This run uses the ASAP7 PDK with modified .lib files. The gates' delay, capacitance and power values were changed, so the results differ from those of the original ASAP7. The other PDK files (.lef, .gds, wire RC) are unchanged.

## src/rtl/sel_button_counter_pkg.sv

```systemverilog
// Shared definitions for the pushbutton-to-select-code front end of the
// 4-bit selection decoder.
package sel_button_counter_pkg;

  // Select code width seen by the decoder, and the default top code (1..10 -> 0..9).
  localparam int SEL_W       = 4;
  localparam int SEL_MAX_DEF = 9;

  // Debounce lengths: ~2.5 ms at 100 MHz for silicon, a few cycles for simulation.
  localparam int DEBOUNCE_SYN = 250000;
  localparam int DEBOUNCE_SIM = 4;

  typedef logic [SEL_W-1:0] sel_t;

  // What the select counter is asked to do in a given cycle.
  typedef enum logic [1:0] {
    CMD_HOLD = 2'd0,
    CMD_UP   = 2'd1,
    CMD_DOWN = 2'd2
  } cmd_e;

  // Coincident up and down events cancel each other out.
  function automatic cmd_e decode_cmd(input logic up, input logic dn);
    if (up && !dn) return CMD_UP;
    if (dn && !up) return CMD_DOWN;
    return CMD_HOLD;
  endfunction

endpackage

```

## src/rtl/sel_button_counter_btn.sv

```systemverilog
// One pushbutton conditioner: 2-FF synchronizer, counter debouncer and a
// single-cycle pulse on the rising edge of the debounced level.
module btn_debounce
  import sel_button_counter_pkg::*;
#(
  parameter int DEBOUNCE_CYCLES = DEBOUNCE_SYN
) (
  input  logic Clk_i,
  input  logic Rst_n_i,
  input  logic Btn_i,
  output logic Stable_o,
  output logic Press_o
);

  localparam int                CNT_W    = $clog2(DEBOUNCE_CYCLES + 1);
  localparam logic [CNT_W-1:0] CNT_LAST = CNT_W'(DEBOUNCE_CYCLES - 1);

  logic             sync1;
  logic             sync2;
  logic             stable;
  logic             stable_q;
  logic [CNT_W-1:0] cnt;

  // Bring the asynchronous button level into the clock domain.
  // NOTE: non-blocking assignments in clocked blocks so every flop samples
  // the pre-edge value of its neighbour; blocking here would collapse the
  // two synchronizer stages into one.
  always_ff @(posedge Clk_i or negedge Rst_n_i) begin
    if (!Rst_n_i) begin
      sync1 <= 1'b0;
      sync2 <= 1'b0;
    end else begin
      sync1 <= Btn_i;
      sync2 <= sync1;
    end
  end

  // Flip the stable level only after DEBOUNCE_CYCLES consecutive differing samples;
  // any return to the stable level restarts the count.
  always_ff @(posedge Clk_i or negedge Rst_n_i) begin
    if (!Rst_n_i) begin
      stable <= 1'b0;
      cnt    <= '0;
    end else if (sync2 == stable) begin
      cnt <= '0;
    end else if (cnt == CNT_LAST) begin
      stable <= sync2;
      cnt    <= '0;
    end else begin
      cnt <= cnt + 1'b1;
    end
  end

  // Delayed copy of the stable level for rising-edge detection.
  always_ff @(posedge Clk_i or negedge Rst_n_i) begin
    if (!Rst_n_i) stable_q <= 1'b0;
    else          stable_q <= stable;
  end

  assign Stable_o = stable;
  assign Press_o  = stable & ~stable_q;

endmodule

```

## src/rtl/sel_button_counter.sv

```systemverilog
// Turns the up/down pushbuttons into the 0..SEL_MAX select code for the
// selection decoder, with a one-cycle pulse whenever the code moves.
module sel_button_counter
  import sel_button_counter_pkg::*;
#(
  parameter int DEBOUNCE_CYCLES = DEBOUNCE_SYN,
  parameter int SEL_MAX         = SEL_MAX_DEF,
  parameter int WRAP            = 0
) (
  input  logic             Clk_i,
  input  logic             Rst_n_i,
  input  logic             BtnUp_i,
  input  logic             BtnDn_i,
  output logic [SEL_W-1:0] Sel_o,
  output logic             Changed_o
);

  localparam sel_t SEL_TOP = sel_t'(SEL_MAX);

  logic up_stable;
  logic up_press;
  logic dn_stable;
  logic dn_press;
  logic unused_stable;
  sel_t sel_q;
  sel_t sel_d;
  logic changed_q;
  cmd_e cmd;

  btn_debounce #(.DEBOUNCE_CYCLES(DEBOUNCE_CYCLES)) u_btn_up (
    .Clk_i    (Clk_i),
    .Rst_n_i  (Rst_n_i),
    .Btn_i    (BtnUp_i),
    .Stable_o (up_stable),
    .Press_o  (up_press)
  );

  btn_debounce #(.DEBOUNCE_CYCLES(DEBOUNCE_CYCLES)) u_btn_dn (
    .Clk_i    (Clk_i),
    .Rst_n_i  (Rst_n_i),
    .Btn_i    (BtnDn_i),
    .Stable_o (dn_stable),
    .Press_o  (dn_press)
  );

  // Only the press pulses drive the counter; the levels are left for other users.
  assign unused_stable = up_stable ^ dn_stable;

  assign cmd = decode_cmd(up_press, dn_press);

  // Next select code: step, saturate or wrap at the ends of 0..SEL_MAX.
  // NOTE: sel_d gets its default before the case so no path leaves it
  // unassigned, which would otherwise infer a latch.
  always_comb begin
    sel_d = sel_q;
    case (cmd)
      CMD_UP:   sel_d = (sel_q == SEL_TOP) ? ((WRAP != 0) ? '0 : SEL_TOP) : sel_q + 1'b1;
      CMD_DOWN: sel_d = (sel_q == '0) ? ((WRAP != 0) ? SEL_TOP : '0) : sel_q - 1'b1;
      default:  sel_d = sel_q;
    endcase
  end

  // Select register and its change flag, which rises together with the new code.
  always_ff @(posedge Clk_i or negedge Rst_n_i) begin
    if (!Rst_n_i) begin
      sel_q     <= '0;
      changed_q <= 1'b0;
    end else begin
      sel_q     <= sel_d;
      changed_q <= (sel_d != sel_q);
    end
  end

  assign Sel_o     = sel_q;
  assign Changed_o = changed_q;

endmodule

```

## config.mk

```make
export PLATFORM = asap7
export DESIGN_NAME = sel_button_counter
export DESIGN_NICKNAME = d
export VERILOG_FILES = /design/src/rtl/sel_button_counter_pkg.sv /design/src/rtl/sel_button_counter_btn.sv /design/src/rtl/sel_button_counter.sv
export SDC_FILE = /design/constraint.sdc
export NUM_CORES = 1
export LEC_CHECK = 0
export BUFFER_PORTS_ARGS = -buffer_cell BUFx2_ASAP7_75t_R
export CAP_MARGIN = 25
export CORE_MARGIN = 2.5
export CORE_UTILIZATION = 34
export CORNER = WC
export DETAILED_ROUTE_END_ITERATION = 10
export GPL_TIMING_DRIVEN = 0
export PLACE_DENSITY = 0.64
export SLEW_MARGIN = 20
export SYNTH_ARGS = -nofsm -noshare
export SYNTH_HDL_FRONTEND = slang
export SYNTH_SLANG_ARGS = --single-unit
export WC_NLDM_LIB_FILES = /design/modified/asap7sc7p5t_AO_RVT_SS_nldm_211120.lib /design/modified/asap7sc7p5t_INVBUF_RVT_SS_nldm_220122.lib /design/modified/asap7sc7p5t_OA_RVT_SS_nldm_211120.lib /design/modified/asap7sc7p5t_SIMPLE_RVT_SS_nldm_211120.lib /design/modified/asap7sc7p5t_SEQ_RVT_SS_nldm_220123.lib
```

## constraint.sdc

```tcl
# times in ps, capacitances in fF
create_clock -name Clk_i -period 530 [get_ports Clk_i]
set_clock_uncertainty 20 [all_clocks]
set_input_delay 79.5 -clock Clk_i [delete_from_list [all_inputs] [get_ports Clk_i]]
set_output_delay 79.5 -clock Clk_i [all_outputs]
set_load 2 [all_outputs]
```

## asap7_excerpts/config.mk

```make
# Excerpt of asap7/config.mk
# The design's config.mk overrides what is set with ?=.
export DONT_USE_CELLS          = *x1p*_ASAP7* *xp*_ASAP7*
export DONT_USE_CELLS          += SDF* ICG*
export IO_PLACER_H             ?= M4
export IO_PLACER_V             ?= M5
export PLACE_DENSITY ?= 0.60
export MIN_ROUTING_LAYER       ?= M2
export MIN_CLK_ROUTING_LAYER   ?= M4
export MAX_ROUTING_LAYER       ?= M7
```

## asap7_excerpts/tech.lef

```lef
# Excerpt of asap7/lef/asap7_tech_1x_201209.lef
LAYER M2
  TYPE ROUTING ;
  DIRECTION HORIZONTAL ;
  WIDTH 0.018 ;
  PITCH 0.045 0.036 ;
END M2
LAYER M3
  TYPE ROUTING ;
  DIRECTION VERTICAL ;
  PITCH 0.036 ;
  WIDTH 0.018 ;
END M3
LAYER M4
  TYPE ROUTING ;
  DIRECTION HORIZONTAL ;
  PITCH 0.048 ;
  WIDTH 0.024 ;
END M4
LAYER M5
  TYPE ROUTING ;
  DIRECTION VERTICAL ;
  PITCH 0.048 ;
  WIDTH 0.024 ;
END M5
LAYER M6
  TYPE ROUTING ;
  DIRECTION HORIZONTAL ;
  PITCH 0.064 ;
  WIDTH 0.032 ;
END M6
LAYER M7
  TYPE ROUTING ;
  DIRECTION VERTICAL ;
  PITCH 0.064 ;
  WIDTH 0.032 ;
  TYPE ROUTING ;
  DIRECTION VERTICAL ;
END M7
# Excerpt of asap7/lef/asap7sc7p5t_28_R_1x_220121a.lef
SITE asap7sc7p5t
  CLASS CORE ;
  SIZE 0.054 BY 0.270 ;
END asap7sc7p5t
```

## asap7_excerpts/setRC.tcl

```tcl
# Excerpt of asap7/setRC.tcl
# Resistance in kohm and capacitance in fF, per um of wire. Final timing uses extracted values instead.
set_layer_rc -layer M2 -resistance 4.62311E-02 -capacitance 1.84542E-01
set_layer_rc -layer M3 -resistance 3.63251E-02 -capacitance 1.53955E-01
set_layer_rc -layer M4 -resistance 2.03083E-02 -capacitance 1.89434E-01
set_layer_rc -layer M5 -resistance 1.93005E-02 -capacitance 1.71593E-01
set_layer_rc -layer M6 -resistance 1.18619E-02 -capacitance 1.76146E-01
set_layer_rc -layer M7 -resistance 1.25311E-02 -capacitance 1.47030E-01
set_wire_rc -signal -resistance 3.23151E-02 -capacitance 1.73323E-01
set_wire_rc -clock -resistance 5.13971E-02 -capacitance 1.44549E-01
```

## asap7_excerpts/modified/cells.lib

```liberty
/* modified .lib: these are not the original PDK's values */
/* An excerpt, not the whole library; the values are the modified ones that the flow read. It holds,
   for a selection of cell families, the type with the most instances after synthesis (run 1). Some
   cells of the worst setup path after layout (run 1) are included. Some of that path's arcs have
   their delay table, with only the index points near the path's slews and loads. Of an arc's
   conditions, only those that set its delay on the path are kept. The other tables are samples, cut
   to their first index points. Units and nominal conditions, the same in each file, are given once.
   Everything else is left out. */
/* /design/modified/asap7sc7p5t_AO_RVT_SS_nldm_211120.lib (modified) */
library (asap7sc7p5t_AO_RVT_SS_nldm_211120) {
  delay_model : table_lookup;
  capacitive_load_unit (1,ff);
  leakage_power_unit : "1pW";
  time_unit : "1ps";
  voltage_unit : "1V";
  nom_voltage : 0.63;
  lu_table_template (delay_template_7x7_x1) {
    variable_1 : input_net_transition;
    variable_2 : total_output_net_capacitance;
  }
  cell (AO21x1_ASAP7_75t_R) {
    area : 0.08748;
    leakage_power () {
      value : 3637.9;
    }
    pin (Y) {
      direction : output;
      function : "(A1 * A2) + (B)";
      max_capacitance : 46.08;
      timing () {
        related_pin : "A1";
        timing_sense : positive_unate;
        timing_type : combinational;
        cell_rise (delay_template_7x7_x1) {
          index_1 ("5, 10, 20");
          index_2 ("0.72, 1.44");
          values ( \
            "42.9282, 52.063", \
            "45.125, 54.2652", \
            "49.3738, 58.4544" \
          );
        }
      }
    }
    pin (A1) {
      direction : input;
      capacitance : 0.499071;
      rise_capacitance : 0.499071;
      fall_capacitance : 0.491848;
    }
    pin (A2) {
      direction : input;
      capacitance : 0.512404;
      rise_capacitance : 0.512174;
      fall_capacitance : 0.512404;
    }
    pin (B) {
      direction : input;
      capacitance : 0.513267;
      rise_capacitance : 0.509581;
      fall_capacitance : 0.513267;
    }
  }
}
/* /design/modified/asap7sc7p5t_INVBUF_RVT_SS_nldm_220122.lib (modified) */
library (asap7sc7p5t_INVBUF_RVT_SS_nldm_211120) {
  lu_table_template (delay_template_7x7_x1) {
    variable_1 : input_net_transition;
    variable_2 : total_output_net_capacitance;
  }
  cell (BUFx2_ASAP7_75t_R) {
    area : 0.0729;
    leakage_power () {
      value : 4507.3;
    }
    pin (Y) {
      direction : output;
      function : "A";
      max_capacitance : 92.16;
      timing () {
        related_pin : "A";
        timing_sense : positive_unate;
        timing_type : combinational;
        cell_rise (delay_template_7x7_x1) {
          index_1 ("5, 10");
          index_2 ("1.44, 2.88, 5.76");
          values ( \
            "44.665, 54.3598, 72.0387", \
            "48.1367, 57.8748, 75.3718" \
          );
        }
      }
    }
    pin (A) {
      direction : input;
      capacitance : 0.471045;
      rise_capacitance : 0.471045;
      fall_capacitance : 0.470929;
    }
  }
  cell (INVx1_ASAP7_75t_R) {
    area : 0.04374;
    leakage_power () {
      value : 1789.11;
    }
    pin (Y) {
      direction : output;
      function : "!A";
      max_capacitance : 46.08;
      timing () {
        related_pin : "A";
        timing_sense : negative_unate;
        timing_type : combinational;
        cell_rise (delay_template_7x7_x1) {
          index_1 ("5, 10, 20");
          index_2 ("0.72, 1.44, 2.88");
          values ( \
            "9.73731, 14.3308, 23.4011", \
            "11.4714, 16.0966, 25.1773", \
            "14.9058, 19.6282, 28.7293" \
          );
        }
      }
    }
    pin (A) {
      direction : input;
      capacitance : 0.503526;
      rise_capacitance : 0.503526;
      fall_capacitance : 0.502957;
    }
  }
}
/* /design/modified/asap7sc7p5t_OA_RVT_SS_nldm_211120.lib (modified) */
library (asap7sc7p5t_OA_RVT_SS_nldm_211120) {
  lu_table_template (delay_template_7x7_x1) {
    variable_1 : input_net_transition;
    variable_2 : total_output_net_capacitance;
  }
  cell (OAI21x1_ASAP7_75t_R) {
    area : 0.11664;
    leakage_power () {
      value : 3570.22;
    }
    pin (Y) {
      direction : output;
      function : "(!A1 * !A2) + (!B)";
      max_capacitance : 46.08;
      timing () {
        related_pin : "A1";
        timing_sense : negative_unate;
        timing_type : combinational;
        cell_rise (delay_template_7x7_x1) {
          index_1 ("5, 10, 20");
          index_2 ("0.72, 1.44");
          values ( \
            "14.5076, 18.9968", \
            "15.862, 20.3298", \
            "18.7665, 23.2455" \
          );
        }
      }
    }
    pin (A1) {
      direction : input;
      capacitance : 0.822592;
      rise_capacitance : 0.822592;
      fall_capacitance : 0.814784;
    }
    pin (A2) {
      direction : input;
      capacitance : 0.699494;
      rise_capacitance : 0.699494;
      fall_capacitance : 0.697999;
    }
    pin (B) {
      direction : input;
      capacitance : 0.934048;
      rise_capacitance : 0.933312;
      fall_capacitance : 0.934048;
    }
  }
}
/* /design/modified/asap7sc7p5t_SIMPLE_RVT_SS_nldm_211120.lib (modified) */
library (asap7sc7p5t_SIMPLE_RVT_SS_nldm_211120) {
  lu_table_template (delay_template_7x7_x1) {
    variable_1 : input_net_transition;
    variable_2 : total_output_net_capacitance;
  }
  power_lut_template (power_template_7x7_x1) {
    variable_1 : input_transition_time;
    variable_2 : total_output_net_capacitance;
  }
  cell (AND2x4_ASAP7_75t_R) {
    area : 0.1458;
    pin (Y) {
      direction : output;
      function : "(A * B)";
      max_capacitance : 184.32;
      timing () {
        related_pin : "B";
        timing_sense : positive_unate;
        timing_type : combinational;
        cell_rise (delay_template_7x7_x1) {
          index_1 ("10, 20, 40");
          index_2 ("2.88, 5.76");
          values ( \
            "48.2307, 57.7878", \
            "53.9031, 63.4294", \
            "64.3764, 73.8842" \
          );
        }
      }
    }
    pin (A) {
      direction : input;
      capacitance : 1.02904;
      rise_capacitance : 1.02904;
      fall_capacitance : 1.00793;
    }
    pin (B) {
      direction : input;
      capacitance : 0.988063;
      rise_capacitance : 0.987481;
      fall_capacitance : 0.988063;
    }
  }
  cell (AND3x1_ASAP7_75t_R) {
    area : 0.08748;
    leakage_power () {
      value : 2186.31;
    }
    pin (Y) {
      direction : output;
      function : "(A * B * C)";
      max_capacitance : 46.08;
      internal_power () {
        related_pin : "C";
        rise_power (power_template_7x7_x1) {
          index_1 ("5, 10");
          index_2 ("0.72, 1.44");
          values ( \
            "0.0581551, 0.0603162", \
            "0.0567672, 0.0588803" \
          );
        }
      }
    }
    pin (A) {
      direction : input;
      capacitance : 0.592561;
      rise_capacitance : 0.59081;
      fall_capacitance : 0.592561;
    }
    pin (B) {
      direction : input;
      capacitance : 0.552024;
      rise_capacitance : 0.552024;
      fall_capacitance : 0.542143;
    }
    pin (C) {
      direction : input;
      capacitance : 0.55117;
      rise_capacitance : 0.55117;
      fall_capacitance : 0.53938;
    }
  }
  cell (NAND2x1_ASAP7_75t_R) {
    area : 0.08748;
    leakage_power () {
      value : 2345.77;
    }
    pin (Y) {
      direction : output;
      function : "(!A) + (!B)";
      max_capacitance : 46.08;
      timing () {
        related_pin : "A";
        timing_sense : negative_unate;
        timing_type : combinational;
        cell_rise (delay_template_7x7_x1) {
          index_1 ("5, 10, 20");
          index_2 ("0.72, 1.44, 2.88");
          values ( \
            "23.701, 31.2163, 45.9302", \
            "26.3044, 33.8842, 48.6592", \
            "31.9059, 39.4397, 54.2151" \
          );
        }
      }
      internal_power () {
        related_pin : "B";
        rise_power (power_template_7x7_x1) {
          index_1 ("5, 10, 20");
          index_2 ("0.72, 1.44, 2.88");
          values ( \
            "0.188897, 0.194806, 0.199104", \
            "0.181139, 0.188538, 0.193662", \
            "0.175115, 0.179106, 0.186576" \
          );
        }
      }
    }
    pin (A) {
      direction : input;
      capacitance : 0.776915;
      rise_capacitance : 0.776915;
      fall_capacitance : 0.749633;
    }
    pin (B) {
      direction : input;
      capacitance : 0.776533;
      rise_capacitance : 0.776456;
      fall_capacitance : 0.776533;
    }
  }
  cell (OR3x1_ASAP7_75t_R) {
    area : 0.08748;
    leakage_power () {
      value : 1490.16;
    }
    pin (Y) {
      direction : output;
      function : "(A) + (B) + (C)";
      max_capacitance : 46.08;
    }
    pin (A) {
      direction : input;
      capacitance : 0.653523;
      rise_capacitance : 0.653523;
      fall_capacitance : 0.652642;
    }
    pin (B) {
      direction : input;
      capacitance : 0.607975;
      rise_capacitance : 0.600128;
      fall_capacitance : 0.607975;
    }
    pin (C) {
      direction : input;
      capacitance : 0.608595;
      rise_capacitance : 0.597963;
      fall_capacitance : 0.608595;
    }
  }
  cell (OR4x2_ASAP7_75t_R) {
    area : 0.11664;
    pin (Y) {
      direction : output;
      function : "(A) + (B) + (C) + (D)";
      max_capacitance : 92.16;
      timing () {
        related_pin : "B";
        timing_sense : positive_unate;
        timing_type : combinational;
        cell_fall (delay_template_7x7_x1) {
          index_1 ("40, 80");
          index_2 ("2.88, 5.76");
          values ( \
            "84.5382, 96.4029", \
            "93.3832, 105.177" \
          );
        }
      }
    }
    pin (A) {
      direction : input;
      capacitance : 0.657362;
      rise_capacitance : 0.657362;
      fall_capacitance : 0.653951;
    }
    pin (B) {
      direction : input;
      capacitance : 0.604244;
      rise_capacitance : 0.597385;
      fall_capacitance : 0.604244;
    }
    pin (C) {
      direction : input;
      capacitance : 0.601421;
      rise_capacitance : 0.593333;
      fall_capacitance : 0.601421;
    }
    pin (D) {
      direction : input;
      capacitance : 0.622709;
      rise_capacitance : 0.611589;
      fall_capacitance : 0.622709;
    }
  }
  cell (TIEHIx1_ASAP7_75t_R) {
    area : 0.04374;
    leakage_power () {
      value : 2.78744;
    }
    pin (H) {
      direction : output;
      function : "1";
    }
  }
  cell (XOR2x2_ASAP7_75t_R) {
    area : 0.16038;
    leakage_power () {
      value : 5628.52;
    }
    pin (Y) {
      direction : output;
      function : "(A * !B) + (!A * B)";
      max_capacitance : 92.16;
      timing () {
        related_pin : "A";
        timing_sense : negative_unate;
        timing_type : combinational;
        when : "B";
        cell_rise (delay_template_7x7_x1) {
          index_1 ("20, 40");
          index_2 ("1.44, 2.88, 5.76");
          values ( \
            "90.8461, 101.216, 119.098", \
            "101.463, 111.82, 129.698" \
          );
        }
      }
    }
    pin (A) {
      direction : input;
      capacitance : 0.889618;
      rise_capacitance : 0.822682;
      fall_capacitance : 0.889618;
    }
    pin (B) {
      direction : input;
      capacitance : 0.946214;
      rise_capacitance : 0.946214;
      fall_capacitance : 0.93781;
    }
  }
}
/* /design/modified/asap7sc7p5t_SEQ_RVT_SS_nldm_220123.lib (modified) */
library (asap7sc7p5t_SEQ_RVT_SS_nldm_220123) {
  lu_table_template (delay_template_7x7) {
    variable_1 : input_net_transition;
    variable_2 : total_output_net_capacitance;
  }
  power_lut_template (passive_power_template_7x1) {
    variable_1 : input_transition_time;
  }
  cell (DFFASRHQNx1_ASAP7_75t_R) {
    area : 0.37908;
    leakage_power () {
      value : 9130.01;
    }
    pin (QN) {
      direction : output;
      function : "IQN";
      max_capacitance : 46.08;
      timing () {
        related_pin : "CLK";
        timing_sense : non_unate;
        timing_type : rising_edge;
        cell_fall (delay_template_7x7) {
          index_1 ("40, 80, 160, 320");
          index_2 ("2.88, 5.76");
          values ( \
            "114.02, 134.14", \
            "124.852, 144.993", \
            "140.199, 160.343", \
            "161.913, 182.045" \
          );
        }
      }
    }
    pin (CLK) {
      direction : input;
      capacitance : 0.507759;
      rise_capacitance : 0.507759;
      fall_capacitance : 0.507073;
      internal_power () {
        when : "(!D * !RESETN * !SETN * !QN)";
        rise_power (passive_power_template_7x1) {
          index_1 ("5, 10, 20");
          values ( \
            "0.248354, 0.246514, 0.243601" \
          );
        }
      }
    }
    pin (D) {
      direction : input;
      capacitance : 0.617539;
      rise_capacitance : 0.617539;
      fall_capacitance : 0.610381;
    }
    pin (RESETN) {
      direction : input;
      capacitance : 0.823709;
      rise_capacitance : 0.823709;
      fall_capacitance : 0.820247;
    }
    pin (SETN) {
      direction : input;
      capacitance : 1.2009;
      rise_capacitance : 1.2009;
      fall_capacitance : 1.2003;
    }
    ff (IQN,IQNN) {
      clear : "!SETN";
      clocked_on : "CLK";
      next_state : "!D";
      preset : "!RESETN";
    }
  }
}
```

The following results are with the modified .lib, not the original.
Word-level counts from Yosys, hierarchy flattened
Index checks and enable logic that the tools add are counted.

Register bits: 49. Input port bits: 4. Logic and storage cells: 51.

$add $sub $neg: 4. Eq/ne operators: 8. Multiplexer cells: 14. Bitwise operators: 6. Reductions and logical operators: 7.

Operators by type and width (number): $mux 18 (4); $add 18x1->18 const B (2); $eq 18x18->1 const B (2); $mux 2 (4); $mux 4 (2); $pmux 4 s2 (1); $add 4x1->4 const B (1); $eq 4x4->1 const B (1); $logic_not 4->1 (1); $ne 4x4->1 (1); $not 1->1 (4); $reduce_and 2->1 (2); $sub 4x1->4 const B (1); $mux 1 (3); $and 1x1->1 (2); $eq 1x1->1 (2); $eq 2x1->1 const B (1); $eq 2x2->1 const B (1); $logic_and 1x1->1 (2); $logic_not 1->1 (2).

Logic depth before layout (Yosys ltp)
Gate-level depths: netlist (run 1).

Word-level depth: 11. Mapped depth: 7. Gate-level depth less buffers: 5.

Cells and area by module
A second synthesis (run 1) with hierarchy kept.

Cell total of the unflattened synthesis: 268. Area total of the unflattened synthesis: 40.576 um^2.

By module, submodules not included: btn_debounce (times used 2, cells an instance 105, area an instance 16.665 um^2, seq. area each 8.340 um^2); sel_button_counter (times used 1, cells an instance 58, area an instance 7.246 um^2, seq. area each 1.895 um^2).

Worst setup path after synthesis (run 1)
No wires, ideal clock.

Path kind: register -> register. From: reg u_btn_up.cnt[0]. To: reg u_btn_up.cnt[17]. Setup time: 35.4 ps. Data arrival time: 510.9 ps. Slack: -36.3 ps. Stages on the path, launching flop included: 6. Buffers on the path: 0. Period minus slack after synthesis: 566.3 ps. Path through: DFFASRHQNx1 -> OR5x1 -> OR4x2 -> OR5x1 -> XOR2x2 -> AND2x4.

Cells in the longest elaborated chain, start to end: 3. Elaborated cells on any way between the ends: 4. Classes of those cells: 1 x add/sub; 1 x eq/ne; 2 x mux.

RTL lines: from (decl) (line sel_button_counter_btn.sv:22) `logic [CNT_W-1:0] cnt;`; from (signal assigned) (line sel_button_counter_btn.sv:50) `cnt <= cnt + 1'b1;`; $add 18x1->18 / $eq 18x18->1 (equally long branches) (line sel_button_counter_btn.sv:50, sel_button_counter_btn.sv:46); $mux 18 * (line sel_button_counter_btn.sv:46) `end else if (cnt == CNT_LAST) begin`; $mux 18 * (line sel_button_counter_btn.sv:44) `end else if (sync2 == stable) begin`.

Every way passes the cells marked *; elsewhere a longest branch is shown, timed or not. A chain may end at the register's enable or synchronous reset.

Worst setup path in the final report (run 1)
From: reg u_btn_up.cnt[0]. To: reg u_btn_up.cnt[16].

The elaborated chain is that of the path after synthesis.

Cells and area after synthesis (run 1), for the excerpt's cell types
Instances and area: DFFASRHQNx1 (number 49, total area 18.575 um^2); AND3x1 (number 30, total area 2.624 um^2); NAND2x1 (number 27, total area 2.362 um^2); OR3x1 (number 19, total area 1.662 um^2); INVx1 (number 18, total area 0.787 um^2); XOR2x2 (number 11, total area 1.764 um^2); OAI21x1 (number 8, total area 0.933 um^2); BUFx2 (number 8, total area 0.583 um^2); OR4x2 (number 3, total area 0.350 um^2); AO21x1 (number 3, total area 0.262 um^2); AND2x4 (number 2, total area 0.292 um^2); TIEHIx1 (number 1, total area 0.044 um^2); types not in the excerpt (16) (number 49, total area 5.045 um^2); all cells (number 228, total area 35.284 um^2).

Cell delays on the worst setup path of the routed design (run 1)
Loads are pin plus wire capacitance. Wire resistance can move a delay away from a plain table lookup.

Path kind: register -> register. Launch clock arrival: 173.8 ps.

Arcs: DFFASRHQNx1 (pins CLK->QN, transitions rise->fall, wire delay to the input 0.0 ps, input transition 144.5 ps, load 2.98 fF, arc delay 137.8 ps, arrival at the output 311.5 ps); OR5x1 (pins A->Y, transitions fall->fall, wire delay to the input 0.4 ps, input transition 60.3 ps, load 2.11 fF, arc delay 85.4 ps, arrival at the output 397.3 ps); OR4x2 (pins B->Y, transitions fall->fall, wire delay to the input 0.3 ps, input transition 43.8 ps, load 4.28 fF, arc delay 90.9 ps, arrival at the output 488.4 ps); OR4x2 (pins A->Y, transitions fall->fall, wire delay to the input 0.5 ps, input transition 46.5 ps, load 1.61 fF, arc delay 76.3 ps, arrival at the output 565.2 ps); XOR2x2 (pins A->Y, transitions fall->rise, wire delay to the input 0.1 ps, input transition 29.8 ps, load 1.07 fF, arc delay 93.4 ps, arrival at the output 658.7 ps); AND2x4 (pins B->Y, transitions rise->rise, wire delay to the input 0.1 ps, input transition 31.0 ps, load 0.97 fF, arc delay 53.3 ps, arrival at the output 712.1 ps).

Data arrival time: 712.2 ps. Required time: 657.2 ps. Slack: -55.0 ps.

The following results are with the modified .lib, not the original.
==> run metrics, run 1 <==
grt ovf=0; routed len/inst=approximately 1.4 um; violated checks=setup timing; pwr dens=around 2600 nW/um^2; top cells by count, synth=DFFASRHQNx1, AND3x1, NAND2x1; M3 WL post-DR=between 200 and 300 um; #FFs+latches synth=49; RR Endpoint=u_btn_up.cnt[16]; Final Critical Period=585 ps; Setup TNS=-234 ps; maxcap violations=0; Synth top area share=0.526; hold wc startpoint=BtnUp_i; GP Congestion=0.536; largest net degree at the start of global routing=23; Flop pwr share=0.504; Required @ worst endpoint=657 ps; Async S/R FF share, synth=1.00; status=finished with violations; top layer in use=M5; CP endpoint kind=flip-flop; CTS buffer count=5; critical path data arrival time=712 ps; M2 WL=~230 um; Switch Pwr=between 0.04 and 0.05 mW; post-route worst setup slack=-55.0 ps; slew margin rel.=0.471; Die Y=roughly 15 um; Ys Warns=1; # diodes=0; Mapped Area=approximately 35 sq um; Max H-tree Level=2; Starting Density=0.359; Clk pwr share=0.382; Synth Area per Inst=0.155 sq um; row count=36; reg2reg start=u_btn_up.cnt[0]; Routed WL=570 um; Layout area overhead=29.8%; post-placement setup slack=-43.3 ps; placement-stage cell area=around 41 sq um; IO Count=9; count leader, synth=DFFASRHQNx1; worst skew pair latency=178 ps; maximum vdd drop=~1.2 mV; Tightest Pin Transition=169 ps; DR iter-0 viols=48; share of post-route cells with drive strength above 1=0.347; final hold vios=0; CTS tree=done; hold depth=4; design area=between 40 and 50 sq um; CTS root buf=BUFx2; maximum buffer depth of the clock tree=2; core area=approximately 98 sq um; hold crit path type=in2reg; P_int=roughly 0.08 mW; Max Fclk=about 1.7 GHz; drt drc=0; NumNets Final=about 340; setup repair after global routing missed its margin=true; GR Util All Layers=0.0319; M4 WL=37 um; # setup viols final=11; global-route wire length before repair=around 1000 um; FF-to-FF path depth=5; non-filler cells, final=406; vias per cell=between 5 and 6; Yosys top cell by area=DFFASRHQNx1; fin crit share=1.10; dpl hpwl=391 um; synth unique cells=28; startpoint types=flip-flop; PortBufs=8; die area=between 200 and 250 sq um; Leak=1050 nW; critical path type=reg2reg; Final ANT Viol Nets=0; 1st-pass router iterations=4; Clock Pin Slew Worst Setup and Hold Paths=152 ps; share of the core filled with cells=0.466; vias in the first global route=2,270; post-synthesis sequential area ratio=0.526; final number of max-transition violations=0; largest cells by area after synthesis=DFFASRHQNx1, AND3x1, NAND2x1; Comb pwr share=0.114; R2R setup slack=-55 ps; sw frac=0.337; ys flop type=DFFASRHQNx1; DR vias=around 2,400; CTS sink cnt=49; dpl cells=358; Hold EP=u_btn_up.sync1; Gate Count Post-Synth=228; Crit Path Max Fanout=6; Die Wd=approximately 15 um
registers in the layout, indices dropped and copies added (netlist names):
name	flops
u_btn_up.sync2	1
u_btn_dn.sync2	1
u_btn_up.Stable_o	1
u_btn_dn.stable_q	1
u_btn_dn.cnt	18
u_btn_dn.Stable_o	1
u_btn_up.cnt	18
u_btn_up.stable_q	1
Sel_o	4
Changed_o	1
u_btn_up.sync1	1
u_btn_dn.sync1	1
cell type report:
type | count | area, sq um
Timing Repair Buffer | 55 | 5.23
Fill cell | 481 | 52.4
Clock inverter | 2 | 0.671
Inverter | 19 | 0.875
Tie cell | 49 | 2.14
Sequential cell | 49 | 18.6
Multi-Input combinational cell | 148 | 15.1
Clock buffer | 6 | 0.510
Tap cell | 72 | 2.10
Buffer | 6 | 0.525
metal layers:
metal,GRT usage,up-vias
M5,0.00627,0
M3,0.0670,83
M2,0.0690,1344
M7,0,-
M4,0.0113,12
M6,0,0
M1,-,931
stage by stage:
| stage | power (mW) | hold WS (ps) |
|---|---|---|
| finish | 0.121 | 33.8 |
| global route | 0.125 | 25.3 |
| CTS | 0.122 | 29.7 |
| detailed placement | 0.0723 | 46.6 |
| global placement | 0.0711 | 46.3 |
| floorplan | 0.0684 | 31.8 |
layout by cell type, fill, tap and decap left out, types with 2 or more instances in the layout:
cell type,instances
BUFx2,22
NAND2x1,26
OR5x1,4
BUFx6f,5
OR4x2,3
BUFx3,37
OAI21x1,8
AND3x1,30
TIEHIx1,49
OR4x1,8
INVx1,16
OR3x1,19
INVx2,3
OR2x2,8
AND2x2,6
XOR2x2,11
AND4x1,2
OA211x2,4
OA21x2,3
AND2x4,5
DFFASRHQNx1,49
OR2x4,2
AO21x1,3
repair_timing:
item | 4_1_cts | 5_1_grt
pin swaps | 9 | 9
hold buffers | 9 | 0
endpoints found under the hold margin | 33 | 0
setup buffers | 31 | 5
resized for setup | 5 | 5
endpoints found under the setup margin | 14 | 22
power groups by stage:
stage / Clock, mW / Combinational, mW / Sequential [mW]
6_report: 0.0461 / 0.0137 / 0.0608
5_1_grt: 0.0498 / 0.0146 / 0.0611
4_1_cts: 0.0474 / 0.0136 / 0.0608
3_5_place_dp: 0 / 0.00993 / 0.0623
3_3_place_gp: 0 / 0.00873 / 0.0623
2_1_floorplan: 0 / 0.00621 / 0.0622
kinds of logic after synthesis:
logic type             after synthesis  share of synthesized area
flip-flops                          49                      0.526
XOR/XNOR                            12                     0.0545
other                                1                    0.00124
buffers and inverters               30                     0.0496
AO/OA/AOI/OAI                       22                     0.0707
AND/OR/NAND/NOR                    114                      0.298
worst max-delay path, cell delays in order (launching register included):
cell and delay, ps:
DFFASRHQNx1 138, OR5x1 85, OR4x2 91, OR4x2 76
XOR2x2 93, AND2x4 53
worst max-delay path by stage:
stage	from	slack [ps]	to	cells past startpoint
after floorplan	u_btn_up.cnt[0]	-24	u_btn_up.cnt[16]	5
final	u_btn_up.cnt[0]	-55	u_btn_up.cnt[16]	5
after global placement	u_btn_up.cnt[0]	-41	u_btn_up.cnt[16]	5
after CTS	u_btn_up.cnt[0]	-46	u_btn_up.cnt[16]	5
after detailed placement	u_btn_up.cnt[0]	-43	u_btn_up.cnt[16]	5
after global routing	u_btn_up.cnt[0]	-62	u_btn_up.cnt[16]	5
(Power assumes the default switching activity.)
==> run 2, diff against run 1 <==
CORE_MARGIN = not set   (was 2.5)
The following results are with the modified .lib, not the original.
==> run 2 against run 1 <==
The flow still finishes with violations (setup timing). Power barely moved. Hold slack got worse by 1.1 ps. Clock-buffer cell count did not move. Fmax rose by 1.1%. Non-clock buffer count fell by 10. Register-to-register slack improved by 6 ps. Critical path type unchanged. Critical endpoint unchanged.
==> run metrics, run 2 (synthesized netlist as in run 1, its figures left out) <==
P_int=a little under 0.08 mW; M4 WL=around 29 um; row count=37; Total Power=roughly 0.12 mW; violated checks=setup timing; placement-stage cell area=~40 sq um; CTS sink cnt=49; Setup TNS=-229 ps; global-route wire length before repair=927 um; pwr dens=roughly 2700 nW/um^2; drt drc=0; fin crit share=1.09; Layout area overhead=27.5%; GP Congestion=around 0.53; NumNets Final=approximately 330; Max H-tree Level=2; routed len/inst=between 1 and 1.5 um; Die Wd=~12 um; 1st-pass router iterations=3; final number of max-transition violations=0; # setup viols final=9; Final ANT Viol Nets=0; sw frac=0.337; worst skew pair latency=176 ps; CTS root buf=BUFx2; Required @ worst endpoint=659 ps; startpoint types=flip-flop; critical path type=reg2reg; GR Util All Layers=0.0461; maximum buffer depth of the clock tree=2; share of the core filled with cells=0.444; Flop pwr share=0.504; hold crit path type=in2async; final hold vios=0; CTS tree=done; DR iter-0 viols=41; PortBufs=8; Tightest Pin Transition=153 ps; Clk pwr share=0.383; Comb pwr share=0.114; dpl hpwl=~380 um; Switch Pwr=0.0407 mW; M3 WL post-DR=about 280 um; DR vias=2,304; IO Count=9; CTS buffer count=5; Crit Path Max Fanout=5; maxcap violations=0; most frequent cells in the layout=DFFASRHQNx1, TIEHIx1, AND3x1; Die Y=12.2 um; share of post-route cells with drive strength above 1=0.327; core area=approximately 100 sq um; CP endpoint kind=flip-flop; Clock Pin Slew Worst Setup and Hold Paths=approximately 150 ps; slew margin rel.=0.521; largest net degree at the start of global routing=24; critical path data arrival time=just over 700 ps; Max Fclk=1.73 GHz; maximum vdd drop=1.18 mV; die area=around 150 sq um; design area=45.0 sq um; # diodes=0; status=finished with violations; Final Critical Period=a little under 600 ps; setup repair after global routing missed its margin=true; vias per cell=roughly 5.8; Routed WL=between 500 and 600 um; vias in the first global route=about 2,100; Starting Density=0.348; Leak=around 1000 nW; M2 WL=between 200 and 250 um; post-route worst setup slack=-48.5 ps; grt ovf=0
run 2: cell count changes in the layout (fill, tap and decap cells not counted), moves of 2 or more:
cell    change
AND2x4      -2
BUFx3      -14
AND2x2      +2
BUFx2       +2
BUFx6f      +2
run 2: per-layer routing:
metal,up-vias,track usage,share of wire
M2,1317,0.109,0.42
M4,8,0.0134,0.053
M7,-,0,0
M1,911,-,-
M6,0,0,0
M5,0,0.00967,0.013
M3,68,0.0929,0.52
run 2: stage by stage:
stage | hold WS [ps] | cells | worst slack [ps]
floorplan | 31.8 | 276 | -24.4
global placement | 46.3 | 358 | -40.1
detailed placement | 46.9 | 360 | -44.9
CTS | 31.0 | 398 | -53.9
global route | 25.0 | 398 | -63.6
finish | 32.7 | 398 | -48.5
run 2: critical path, stage by stage (launching register included):
cell and delay, ps:
DFFASRHQNx1 135, OR5x1 85, OR4x2 90, OR4x2 76
XOR2x2 94, AND2x4 53
run 2: layout make-up:
cell class | instances | area [sq um]
inverters | 19 | 0.860
plain buffers | 7 | 0.598
multi-input cells | 148 | 15.1
flip-flops and latches | 49 | 18.6
clock inverters | 2 | 0.671
tie cells | 49 | 2.14
clock buffers | 6 | 0.510
well taps | 74 | 2.16
repair buffers | 44 | 4.37
fillers | 485 | 56.4
run 2: worst paths after layout:
path / startpoint / endpoint / slack (ps) / cells past startpoint
max in group asynchronous: Rst_n_i / u_btn_dn.cnt[15] / 179 / 6
worst max-delay path: u_btn_up.cnt[1] / u_btn_up.cnt[16] / -49 / 5
worst min-delay path: Rst_n_i / u_btn_up.cnt[9] / 33 / 4
worst min register to register: u_btn_dn.sync1 / u_btn_dn.sync2 / 43 / 1
worst max register to register: u_btn_up.cnt[1] / u_btn_up.cnt[16] / -49 / 5
min in group Clk_i: BtnUp_i / u_btn_up.sync1 / 36 / 4
run 2: power groups by stage:
stage / registers (mW) / logic, mW / clock network (mW)
after detailed placement: 0.0624 / 0.00995 / 0
after floorplan: 0.0622 / 0.00621 / 0
after global routing: 0.0611 / 0.0145 / 0.0496
after CTS: 0.0609 / 0.0137 / 0.0475
final: 0.0608 / 0.0137 / 0.0462
after global placement: 0.0623 / 0.00874 / 0
run 2: what timing repair did:
| action | 4_1_cts | 5_1_grt |
|---|---|---|
| setup buffers | 23 | 2 |
| endpoints found under the hold margin | 28 | 0 |
| endpoints found under the setup margin | 24 | 17 |
| pin swaps | 9 | 13 |
| gates cloned | 0 | 0 |
| gates resized for setup | 3 | 4 |
| hold buffers | 9 | 0 |
